**src/rtl/uart_rx_oversampled.sv**
```systemverilog
// Purpose: 16x-oversampled UART receiver (8N1, or 8E1 when UART_RX_PARITY_EN is defined) with single-entry holding register.
// Latency: start edge to rx_valid = 3 + (154 [+16 parity]) * DIV + 1 clk cycles; divisor picked by baud_sel while idle.
// Backpressure: none on the line; a byte that completes while rx_valid is still high and unacked is dropped and sets overrun.
module uart_rx_oversampled #(
  parameter int unsigned DIV_SEL0 = 107,
  parameter int unsigned DIV_SEL1 = 53,
  parameter int unsigned DIV_SEL2 = 36,
  parameter int unsigned DIV_SEL3 = 27
) (
  input  logic       clk,
  input  logic       reset,
  input  logic [1:0] baud_sel,
  input  logic       rx,
  input  logic       rx_ack,
  output logic [7:0] rx_data,
  output logic       rx_valid,
  output logic       frame_err,
  output logic       parity_err,
  output logic       overrun,
  output logic       busy
);

`ifdef UART_RX_PARITY_EN
  typedef enum logic [2:0] {IDLE, START, DATA, PARITY, STOP} state_t;
`else
  typedef enum logic [2:0] {IDLE, START, DATA, STOP} state_t;
`endif

  state_t      state;
  logic        rx_meta;
  logic        rx_sync;
  logic        rx_prev;
  logic        start_edge;
  logic [15:0] div_q;
  logic [15:0] pcnt;
  logic        tick;
  logic [3:0]  tcnt;
  logic [2:0]  bit_idx;
  logic [7:0]  shreg;
  logic        samp_a;
  logic        samp_b;
  logic        maj;
  logic        decide;
  logic        wrap;
  logic        done;
  logic        stop_bit;
`ifdef UART_RX_PARITY_EN
  logic        perr;
`endif

  // Oversample divisor for a given baud selection.
  function automatic logic [15:0] div_for(input logic [1:0] sel);
    logic [15:0] d;
    case (sel)
      2'b00:   d = 16'(DIV_SEL0);
      2'b01:   d = 16'(DIV_SEL1);
      2'b10:   d = 16'(DIV_SEL2);
      default: d = 16'(DIV_SEL3);
    endcase
    return d;
  endfunction

  // Two-flop synchronizer plus a third flop holding the previous line sample for edge detection.
  always_ff @(posedge clk or negedge reset) begin
    if (!reset) begin
      rx_meta <= 1'b1;
      rx_sync <= 1'b1;
      rx_prev <= 1'b1;
    end else begin
      rx_meta <= rx;
      rx_sync <= rx_meta;
      rx_prev <= rx_sync;
    end
  end

  assign start_edge = rx_prev & ~rx_sync;

  // Oversample tick and bit-position decode; the tick-9 sample is taken live from rx_sync.
  assign tick   = (state != IDLE) && (pcnt == (div_q - 16'd1));
  assign decide = tick && (tcnt == 4'd9);
  assign wrap   = tick && (tcnt == 4'd15);
  assign maj    = (samp_a & samp_b) | (samp_a & rx_sync) | (samp_b & rx_sync);

  // Receive FSM with prescaler, tick counter, majority sampling and data shift register.
  always_ff @(posedge clk or negedge reset) begin
    if (!reset) begin
      state    <= IDLE;
      busy     <= 1'b0;
      div_q    <= 16'(DIV_SEL2);
      pcnt     <= 16'd0;
      tcnt     <= 4'd0;
      bit_idx  <= 3'd0;
      shreg    <= 8'h00;
      samp_a   <= 1'b1;
      samp_b   <= 1'b1;
      done     <= 1'b0;
      stop_bit <= 1'b1;
`ifdef UART_RX_PARITY_EN
      perr     <= 1'b0;
`endif
    end else begin
      done <= 1'b0;

      if (state != IDLE) begin
        if (tick) begin
          pcnt <= 16'd0;
          tcnt <= tcnt + 4'd1;
        end else begin
          pcnt <= pcnt + 16'd1;
        end
      end

      if (tick && (tcnt == 4'd7)) samp_a <= rx_sync;
      if (tick && (tcnt == 4'd8)) samp_b <= rx_sync;

      case (state)
        IDLE: begin
          // Divisor only follows baud_sel between frames.
          div_q <= div_for(baud_sel);
          if (start_edge) begin
            state <= START;
            busy  <= 1'b1;
            pcnt  <= 16'd0;
            tcnt  <= 4'd0;
          end
        end

        START: begin
          if (decide && maj) begin
            // Line back high by mid-bit: glitch, not a start bit.
            state <= IDLE;
            busy  <= 1'b0;
          end else if (wrap) begin
            state   <= DATA;
            bit_idx <= 3'd0;
          end
        end

        DATA: begin
          if (decide) shreg[bit_idx] <= maj;
          if (wrap) begin
            bit_idx <= bit_idx + 3'd1;
            if (bit_idx == 3'd7) begin
`ifdef UART_RX_PARITY_EN
              state <= PARITY;
`else
              state <= STOP;
`endif
            end
          end
        end

`ifdef UART_RX_PARITY_EN
        PARITY: begin
          // Even parity: data bits plus parity bit must XOR to zero.
          if (decide) perr <= (^shreg) ^ maj;
          if (wrap) state <= STOP;
        end
`endif

        STOP: begin
          // Finish at mid-stop so a back-to-back start edge is never missed.
          if (decide) begin
            stop_bit <= maj;
            done     <= 1'b1;
            state    <= IDLE;
            busy     <= 1'b0;
          end
        end

        default: begin
          state <= IDLE;
          busy  <= 1'b0;
        end
      endcase
    end
  end

  // Holding register: ack clears, a completing frame loads unless an unread byte is still held.
  always_ff @(posedge clk or negedge reset) begin
    if (!reset) begin
      rx_data   <= 8'h00;
      rx_valid  <= 1'b0;
      frame_err <= 1'b0;
      overrun   <= 1'b0;
`ifdef UART_RX_PARITY_EN
      parity_err <= 1'b0;
`endif
    end else begin
      if (rx_ack && rx_valid) begin
        rx_valid <= 1'b0;
        overrun  <= 1'b0;
      end
      if (done) begin
        if (!rx_valid || rx_ack) begin
          rx_data   <= shreg;
          frame_err <= ~stop_bit;
          rx_valid  <= 1'b1;
`ifdef UART_RX_PARITY_EN
          parity_err <= perr;
`endif
        end else begin
          overrun <= 1'b1;
        end
      end
    end
  end

`ifndef UART_RX_PARITY_EN
  assign parity_err = 1'b0;
`endif

endmodule
```
**config.mk**
```make
export PLATFORM = ihp-sg13g2
export DESIGN_NAME = uart_rx_oversampled
export DESIGN_NICKNAME = d
export VERILOG_FILES = /design/src/rtl/uart_rx_oversampled.sv
export SDC_FILE = /design/constraint.sdc
export NUM_CORES = 1
export LEC_CHECK = 0
export ABC_AREA = 0
export BUFFER_PORTS_ARGS = -buffer_cell sg13g2_buf_2
export CELL_PAD_IN_SITES_DETAIL_PLACEMENT = 0
export CELL_PAD_IN_SITES_GLOBAL_PLACEMENT = 1
export CORE_MARGIN = 20
export CORE_UTILIZATION = 49
export CTS_CLUSTER_SIZE = 4
export DETAILED_ROUTE_END_ITERATION = 8
export MAX_ROUTING_LAYER = Metal4
export PLACE_DENSITY = 0.92
export SLEW_MARGIN = 10
export SYNTH_ARGS = -nofsm -noshare
export SYNTH_HDL_FRONTEND = slang
export SYNTH_SLANG_ARGS = --single-unit
```
**constraint.sdc**
```tcl
create_clock -name clk -period 2.1 [get_ports clk]
set_input_delay 0.105 -clock clk [delete_from_list [all_inputs] [get_ports clk]]
set_output_delay 0.105 -clock clk [all_outputs]
set_load 0.01 [all_outputs]
```
==> results of run 1 <==
-- cells by family after synthesis --
| group | after synthesis | share of synthesized area, % |
|---|---|---|
| multiplexers | 26 | 8.58 |
| flip-flops | 58 | 51.5 |
| buffers and inverters | 35 | 5.29 |
| AO/OA/AOI/OAI | 59 | 10.9 |
| AND/OR/NAND/NOR | 138 | 22.8 |
| other | 1 | 0.131 |
| XOR/XNOR | 3 | 0.789 |
-- worst reg2reg max path, delay by kind of cell, from the launching register on --
family / cells / stage delay, ns
AOI/OAI and AO/OA: 3 / 0.46
buffers and inverters: 1 / 0.18
DFF: 1 / 0.22
muxes: 1 / 0.17
and+or+nand+nor: 3 / 0.69
-- timing repair --
| item | CTS | global route |
|---|---|---|
| hold endpoints to repair | 6 | 1 |
| hold buffers | 5 | 1 |
| endpoints found under the setup margin | 0 | 0 |
-- worst max-delay path by stage --
| stage | cells past startpoint | slack [ns] | endpoint |
|---|---|---|---|
| 6_report | 8 | 0.25 | pcnt[2] |
| 5_1_grt | 9 | 0.11 | pcnt[5] |
| 4_1_cts | 9 | 0.26 | pcnt[2] |
| 3_5_place_dp | 9 | 0.27 | pcnt[2] |
| 3_3_place_gp | 8 | 0.34 | pcnt[2] |
| 2_1_floorplan | 8 | 0.52 | shreg[2] |
-- per-stage QoR --
stage,area [sq um],cells,hold WS [ns]
2_1_floorplan,5520,320,0.156
3_3_place_gp,5660,345,0.185
3_5_place_dp,5660,345,0.184
4_1_cts,6170,373,0.00793
5_1_grt,6190,374,0.198
6_report,6190,374,0.190
-- metal layers --
layer | routed length [um] | global-route usage, %
Metal2 | 4560 | 15.2
Metal3 | 3620 | 8.45
Metal4 | 319 | 0.0647
Metal5 | 0 | -
-- cells in the mapped netlist, drive strengths merged --
master	count
or2	3
o21ai	28
a221oi	6
nor2b	8
xnor2	2
inv	20
nand2b	6
and3	4
a21oi	15
or3	4
or4	1
a22oi	2
nand2	33
xor2	1
dfrbpq	58
mux2	26
tielo	1
nand4	14
and2	4
nor2	20
and4	2
nor3	15
nand3	15
nand3b	3
a21o	8
nor4	6
buf	15
-- registers in the layout, summed over array words and instances (netlist names) --
signal,count
rx_valid,1
shreg,8
frame_err,1
busy,1
samp_b,1
rx_prev,1
pcnt,16
bit_idx,3
rx_data,8
done,1
div_q,6
stop_bit,1
samp_a,1
state,2
overrun,1
rx_meta,1
rx_sync,1
tcnt,4
-- report_power, final --
part / switching (mW) / internal [mW]
clock network: 0.322 / 0.581
logic: 0.153 / 0.125
registers: 0.0738 / 1.61
total: 0.548 / 2.31
-- area by class of cell --
| cell class | count | share of cell area (%) |
|---|---|---|
| sequential | 58 | 45.9 |
| multi-input combinational | 226 | 38.5 |
| timing repair buffer | 46 | 6.83 |
| clock buffer | 17 | 6.34 |
| inverter | 20 | 1.79 |
| clock inverter | 6 | 0.528 |
| tie | 1 | 0.117 |
==> reports/results.ini, run 1 <==
[setup_path]
cpMostUsedCell=a21oi_1
cp-start-kind=register
critPathMaxFanout=8
path_cells=or2_2, or3_1, mux2_2, nor4_2, a21oi_1, buf_1, a21oi_1, o21ai_1
slowest_stage=nor4_2
cp_data_required_time_ns=2.30
cp-end-kind=register
critical_path_class=register to register
crit_arrival_ns=2.05
timing.rr.end=pcnt[2]
cpLargestDelayFamily=simple AND/OR/NAND/NOR gates
critPathMaxStageDelay_ns=0.34
rr_worst_depth=8
rr_startpoint=div_q[0]
r2r_setup_slack_ns=0.25
crit_start=div_q[0]
crit_buf_inv=1

[floorplan]
dieArea_sq_um=21400
die_height_um=146
io_pins=19
start_util_pct=51.2
chipWidth_um=146
std_cell_rows=27
core_area_sq_um=10800
taps=0

[grt]
grt_pass1_vias=2363
grt_usage_pct=7.94
grt_remaining_overflow=0
grt_max_degree=17
grt_pass1_wl_mm=14.0
antenna_found_initial=0

[logic_synthesis]
synthTopCellsByArea=dfrbpq_1, mux2_1, o21ai_1, nand2_1, nand4_1
avgSynthCellArea_sq_um=17.2
seq_area_frac_synth_pct=51.5
yosys.area.top_type_share_pct=51.5
syn_inst=320
yosysUniqueCellTypes=34
yosysWarnings=1
yosysTopAreaCell=dfrbpq_1
syn_nets=326
synth_seq_cells=58
synth_area_sq_um=5520

[placement]
place_congestion=0.586
dp_hpwl_mm=6.18
post-place-ws_ns=0.275
io_buffers=17

[final_layout]
mostFrequentLayoutCell=dfrbpq_1
multi_input_area_sq_um=2380
antenna_cells=0
final_cell_mix=dfrbpq_1, nand2_1, o21ai_1
drive_above_1_share_pct=10.7
final_core_util_pct=57.4
seqCellArea_sq_um=2840
final_nets=376
areaGrowthSynthToFinish_pct=12.1
num-fill-cells=576

[min_path]
min-delay-start=rx_meta
hold_depth=0
hold_end=rx_sync
min_path_type=register to register

[timing]
setup_viol=0
rsz0062_at_grt=false
maxSlewViolCount=0
fin_crit_ns=1.85
worst_pin_slew_ns=0.361
post-route-period-util_pct=87.9
slew_headroom_pct=85.6
fin_ws_ns=0.254
max_freq_ghz=0.542
fin_skew_ns=0.00873
tns_ns=0
hold_viol=0
drv_fanout=1

[power]
p_total_mw=2.86
power-per-cell-area_nw_per_um2=463
p_leak_nw=321
ir_drop_mv=5.27

[routing]
detail_route.vias_per_cell=6.48
vias=2424
wire_per_inst_um=22.7
drt-initial-drc-count=100
ant_nets=0
drc=0
dr.pass1.iters=4
finalWirelength_mm=8.50

[clock_tree]
cts_tree=built
postCtsSetupRepairBufs=0
cts_buffers=17
cts.path.max_buffers=2
cts_resized=0
h-tree-depth=4
insertion_delay_ns=0.33
cts-root-buf=buf_4
clk_pin_slew_ns=0.03
cts_sinks=58

[run_status]
outcome=finished with violations
violations=max-fanout violations

[run]
maxCapViolations=0

Note: power is estimated with default switching activity, not from simulation.
==> run 2, diff against run 1 <==
--- a/config.mk
+++ b/config.mk
@@ -7,14 +7,12 @@
 export LEC_CHECK = 0
 export ABC_AREA = 0
 export BUFFER_PORTS_ARGS = -buffer_cell sg13g2_buf_2
-export CELL_PAD_IN_SITES_DETAIL_PLACEMENT = 0
-export CELL_PAD_IN_SITES_GLOBAL_PLACEMENT = 1
 export CORE_MARGIN = 20
-export CORE_UTILIZATION = 49
+export CORE_UTILIZATION = 50
 export CTS_CLUSTER_SIZE = 4
 export DETAILED_ROUTE_END_ITERATION = 8
 export MAX_ROUTING_LAYER = Metal4
-export PLACE_DENSITY = 0.92
+export PLACE_DENSITY = 0.81
 export SLEW_MARGIN = 10
 export SYNTH_ARGS = -nofsm -noshare
 export SYNTH_HDL_FRONTEND = slang
==> run 2 against run 1 <==
Against the previous run: die area down 1.5%; first-iteration DRC count up 36%; via count up 0.62%; maximum frequency down 2.2%; wire length up 0.91%; setup slack worse by 0.041 ns; the flow still finishes with violations (max-fanout violations); critical path depth unchanged; critical path type unchanged; register-to-register slack worse by 0.04 ns; critical endpoint is now pcnt[13]; count of clock-buffer cells in the layout unchanged.
==> reports/results.ini, run 2 (synthesis results as in run 1) <==
[run_status]
outcome=finished with violations  ; unchanged
violations=max-fanout violations  ; unchanged

[clock_tree]
cts_resized=0  ; unchanged
cts-root-buf=buf_4  ; unchanged
cts_buffers=17  ; unchanged
clk_pin_slew_ns=0.03  ; about the same
insertion_delay_ns=0.33  ; about the same
cts.path.max_buffers=2  ; unchanged
h-tree-depth=4  ; unchanged
cts_sinks=58  ; unchanged
cts_tree=built  ; unchanged

[min_path]
hold_depth=0  ; unchanged
min_path_type=register to register  ; unchanged

[timing]
fin_crit_ns=1.89  ; was 1.85 ns
hold_viol=0  ; unchanged
rsz0062_at_grt=false  ; unchanged
max_freq_ghz=0.530  ; was 0.542 GHz
tns_ns=0  ; unchanged
maxSlewViolCount=0  ; unchanged
hold_slack_ns=0.194  ; was 0.190 ns
post-route-period-util_pct=89.8  ; was 87.9%
drv_fanout=1  ; unchanged
slew_headroom_pct=86.1  ; was 85.6%
worst_pin_slew_ns=0.349  ; was 0.361 ns
fin_skew_ns=0.00517  ; was 0.00873 ns
setup_viol=0  ; unchanged

[grt]
antenna_found_initial=0  ; unchanged
grt_max_degree=17  ; unchanged
grt_pass1_vias=2407  ; was 2363
grt_remaining_overflow=0  ; unchanged
grt_pass1_wl_mm=14.2  ; was 14.0 mm
grt_usage_pct=8.11  ; was 7.94%

[placement]
place_congestion=0.618  ; was 0.586
placedCellCount=346  ; was 345
io_buffers=17  ; unchanged
dp_hpwl_mm=6.32  ; was 6.18 mm

[floorplan]
std_cell_rows=27  ; unchanged
chipWidth_um=145  ; was 146 um
core_area_sq_um=10700  ; was 10800 sq um
start_util_pct=51.7  ; was 51.2%
io_pins=19  ; unchanged
dieArea_sq_um=21000  ; was 21400 sq um
taps=0  ; unchanged
die_height_um=145  ; was 146 um

[final_layout]
mostFrequentLayoutCell=dfrbpq_1  ; unchanged
antenna_cells=0  ; unchanged
final_nets=377  ; was 376
largestRegisters=pcnt (16), rx_data (8), shreg (8)  ; unchanged
areaGrowthSynthToFinish_pct=12.1  ; about the same
final_cell_mix=dfrbpq_1, nand2_1, o21ai_1  ; unchanged
num-fill-cells=573  ; was 576
drive_above_1_share_pct=10.1  ; was 10.7%
instances_no_fill=375  ; was 374
largest_reg_flops=16  ; unchanged
regMostFlops=pcnt  ; unchanged

[setup_path]
cp_data_required_time_ns=2.30  ; about the same
critical_path_class=register to register  ; unchanged
cp-end-kind=register  ; unchanged
crit_arrival_ns=2.09  ; was 2.05 ns
critPathMaxFanout=6  ; was 8
rr_worst_depth=8  ; unchanged
cp-start-kind=register  ; unchanged

[routing]
dr.pass1.iters=4  ; unchanged
vias=2439  ; was 2424
finalWirelength_mm=8.58  ; was 8.50 mm
drt-initial-drc-count=136  ; was 100
detail_route.vias_per_cell=6.50  ; was 6.48
wire_per_inst_um=22.9  ; was 22.7 um
ant_nets=0  ; unchanged
drc=0  ; unchanged

[run]
maxCapViolations=0  ; unchanged

[power]
ir_drop_mv=4.30  ; was 5.27 mV
power-per-cell-area_nw_per_um2=463  ; about the same
p_leak_nw=312  ; was 321 nW

## run 2: cell types whose count changed in the layout (fill, tap and decap cells not counted)
cell / change
buf_1: +3
buf_2: -2
## run 2: power breakdown
group          internal [mW]  switching, mW
clock                  0.581          0.322
sequential              1.61         0.0745
combinational          0.125          0.155
total                   2.31          0.551
## run 2: critical path, cell delays in order, from the launching register on
cell and delay, ns:
dfrbpq_1 0.21, buf_1 0.14, and4_1 0.24, and3_1 0.22, nand4_1 0.24, nor2_1 0.24, nand4_1 0.25, or3_1 0.18
o21ai_1 0.04
## run 2: repair_timing
item | CTS | global route
hold endpoints to repair | 5 | 3
hold buffers | 5 | 1
setup buffers | 0 | 0
setup endpoints to repair | 0 | 0
## run 2: worst paths after layout
kind	start	end	slack, ns
max in group asynchronous	reset	rx_valid	1.17
worst min-delay path	rx_meta	rx_sync	0.19
min in group asynchronous	reset	tcnt[0]	0.37
worst min register to register	rx_meta	rx_sync	0.19
worst max-delay path	pcnt[0]	pcnt[13]	0.21
worst max register to register	pcnt[0]	pcnt[13]	0.21
## run 2: routing by layer
layer	routed length (um)	part of all wire (%)	GRT usage, %	vias to the layer above
Metal4	324	3.8	0	0
Metal1	-	-	-	1291
Metal5	0	0	-	-
Metal2	4620	54	15.3	1080
Metal3	3630	42	8.82	68
## run 2: metrics by stage
step	area (sq um)	util [%]	total power [mW]	worst slack [ns]
floorplan	5520	-	1.90	0.516
global placement	5670	53.1	1.95	0.307
detailed placement	5670	53.1	1.97	0.251
CTS	6170	57.8	2.88	0.231
global route	6190	58.0	2.97	0.0535
finish	6190	58.0	2.87	0.213
## run 2: layout make-up
class | instances | area (sq um) | area share [%]
tie cells | 1 | 7.26 | 0.117
flip-flops and latches | 58 | 2840 | 45.9
clock buffers | 17 | 392 | 6.33
multi-input cells | 226 | 2380 | 38.4
inverters | 20 | 111 | 1.79
repair buffers | 47 | 426 | 6.89
clock inverters | 6 | 32.7 | 0.528
==> run 3, diff against run 2 <==
--- a/config.mk
+++ b/config.mk
@@ -8,12 +8,11 @@
 export ABC_AREA = 0
 export BUFFER_PORTS_ARGS = -buffer_cell sg13g2_buf_2
 export CORE_MARGIN = 20
-export CORE_UTILIZATION = 50
+export CORE_UTILIZATION = 25
 export CTS_CLUSTER_SIZE = 4
 export DETAILED_ROUTE_END_ITERATION = 8
 export MAX_ROUTING_LAYER = Metal4
-export PLACE_DENSITY = 0.81
-export SLEW_MARGIN = 10
+export PLACE_DENSITY = 0.51
 export SYNTH_ARGS = -nofsm -noshare
 export SYNTH_HDL_FRONTEND = slang
 export SYNTH_SLANG_ARGS = --single-unit
==> run 3 against run 2 <==
Against the previous run: the run still ends with max-fanout violations unresolved; setup slack improved by 0.026 ns; maximum frequency rose by 1.4%; clock power rose by 73%; worst hold slack got worse by 0.18 ns; critical path type unchanged.
==> reports/results.ini, run 3 (synthesis results as in run 1) <==
[clock_tree]
insertion_delay_ns=0.29  ; was 0.33 ns
clk_pin_slew_ns=0.03  ; about the same
cts-root-buf=buf_8  ; was buf_4
h-tree-depth=4  ; unchanged
cts_resized=0  ; unchanged
cts_tree=built  ; unchanged
cts.path.max_buffers=2  ; unchanged
cts_buffers=17  ; unchanged
cts_sinks=58  ; unchanged

[routing]
metal3WireLength_mm=4.23  ; was 3.63 mm
finalWirelength_mm=9.04  ; was 8.58 mm
routed.top_layer=Metal4  ; unchanged
drc=0  ; unchanged
drt-initial-drc-count=128  ; was 136
detail_route.vias_per_cell=6.38  ; was 6.50
wire_per_inst_um=24.3  ; was 22.9 um
vias=2373  ; was 2439
route.metal4.wl_um=86  ; was 324 um
dr.pass1.iters=4  ; unchanged
wirelength_metal2_mm=4.72  ; was 4.62 mm
ant_nets=0  ; unchanged

[min_path]
min-delay-start=baud_sel[0]  ; was rx_meta
min_path_type=primary input to register  ; was register to register
hold_depth=3  ; was 0

[setup_path]
crit_cells=8  ; unchanged
cp-end-kind=register  ; unchanged
timing.rr.end=pcnt[5]  ; was pcnt[13]
slowest_stage=nor4_2  ; was nand4_1
cpMostUsedCell=a21oi_1  ; was nand4_1
crit_start=div_q[0]  ; was pcnt[0]
cpLargestDelayFamily=simple AND/OR/NAND/NOR gates  ; unchanged
cp-start-kind=register  ; unchanged
cp-endpoint=pcnt[5]  ; was pcnt[13]
critPathMaxFanout=8  ; was 6
critPathMaxStageDelay_ns=0.35  ; was 0.25 ns
critical_path_class=register to register  ; unchanged
cp_data_required_time_ns=2.26  ; was 2.30 ns
path_cells=or2_2, or3_1, mux2_2, nor4_2, a21oi_1, buf_1, a21oi_1, o21ai_1  ; was buf_1, and4_1, and3_1, nand4_1, nor2_1, nand4_1, or3_1, o21ai_1
rr_worst_depth=8  ; unchanged
r2r_setup_slack_ns=0.24  ; was 0.21 ns
crit_arrival_ns=2.02  ; was 2.09 ns
rr_startpoint=div_q[0]  ; was pcnt[0]
crit_buf_inv=1  ; unchanged

[placement]
post-place-ws_ns=0.247  ; was 0.251 ns
io_buffers=17  ; unchanged
place_congestion=0.573  ; was 0.618
placedCellCount=347  ; was 346
place_area_sq_um=5670  ; about the same
dp_hpwl_mm=6.78  ; was 6.32 mm

[grt]
grt_pass1_vias=2497  ; was 2407
grt_pass1_wl_mm=14.6  ; was 14.2 mm
grt_max_degree=17  ; unchanged
antenna_found_initial=0  ; unchanged
grt_remaining_overflow=0  ; unchanged
grt_usage_pct=4.87  ; was 8.11%

[timing]
fin_ws_ns=0.239  ; was 0.213 ns
rsz0062_at_grt=false  ; unchanged
post-route-period-util_pct=88.6  ; was 89.8%
slew_headroom_pct=85.3  ; was 86.1%
fin_skew_ns=0.00620  ; was 0.00517 ns
hold_slack_ns=0.0159  ; was 0.194 ns
max_freq_ghz=0.537  ; was 0.530 GHz
fin_crit_ns=1.86  ; was 1.89 ns
drv_fanout=1  ; unchanged
setup_viol=0  ; unchanged
maxSlewViolCount=0  ; unchanged
hold_viol=0  ; unchanged
worst_pin_slew_ns=0.369  ; was 0.349 ns
tns_ns=0  ; unchanged

[floorplan]
std_cell_rows=38  ; was 27
io_pins=19  ; unchanged
start_util_pct=25.9  ; was 51.7%
die_height_um=189  ; was 145 um
dieArea_sq_um=35600  ; was 21000 sq um
taps=0  ; unchanged
chipWidth_um=189  ; was 145 um
core_area_sq_um=21300  ; was 10700 sq um

[final_layout]
final_area_sq_um=6490  ; was 6190 sq um
largest_reg_flops=16  ; unchanged
final_cell_mix=dfrbpq_1, nand2_1, o21ai_1  ; unchanged
drive_above_1_share_pct=10.2  ; was 10.1%
antenna_cells=0  ; unchanged
areaGrowthSynthToFinish_pct=17.6  ; was 12.1%
largestRegisters=pcnt (16), rx_data (8), shreg (8)  ; unchanged
final_core_util_pct=30.5  ; was 58.0%
final_nets=374  ; was 377
mostFrequentLayoutCell=dfrbpq_1  ; unchanged
regMostFlops=pcnt  ; unchanged
instances_no_fill=372  ; was 375

[power]
p_total_mw=3.52  ; was 2.87 mW
p_leak_nw=964  ; was 312 nW
power-per-cell-area_nw_per_um2=543  ; was 463 nW/um^2
ir_drop_mv=6.15  ; was 4.30 mV

[run]
maxCapViolations=0  ; unchanged

[run_status]
outcome=finished with violations  ; unchanged
violations=max-fanout violations  ; unchanged

run 3: cell count changes in the layout (fill, tap and decap cells not counted), sizes merged:
| cell | delta |
|---|---|
| dlygate4sd3 | -4 |
| buf | +1 |
run 3: repair_timing:
action | in CTS | in global routing
endpoints found under the hold margin | 2 | 0
hold buffers | 2 | 0
setup buffers | 0 | 0
run 3: worst min path at each step:
stage / end / slack (ns)
after floorplan: rx_meta / 0.16
final: div_q[5] / 0.02
after global routing: div_q[5] / 0.01
after global placement: rx_sync / 0.18
after detailed placement: rx_sync / 0.19
after CTS: div_q[5] / 0.008
run 3: where the power goes:
group          internal, mW  switching (mW)
sequential             1.61          0.0806
clock                  1.14           0.416
combinational         0.122           0.149
run 3: area by class of cell:
type,instances,area (sq um)
clock buffers,17,749
clock inverters,6,32.7
fillers,1404,14800
inverters,20,111
multi-input cells,226,2380
flip-flops and latches,58,2840
tie cells,1,7.26
repair buffers,44,368
run 3: worst min-delay path, delay by kind of cell:
family                 cells  cell delay [ns]
buffers and inverters      1             0.08
and+or+nand+nor            1             0.04
AOI/OAI and AO/OA          1             0.04
run 3: metal layers:
metal   vias up  GRT usage [%]
Metal1     1283              -
Metal2     1069           8.14
Metal3       21           6.11
Metal4        0              0
Metal5        -              -
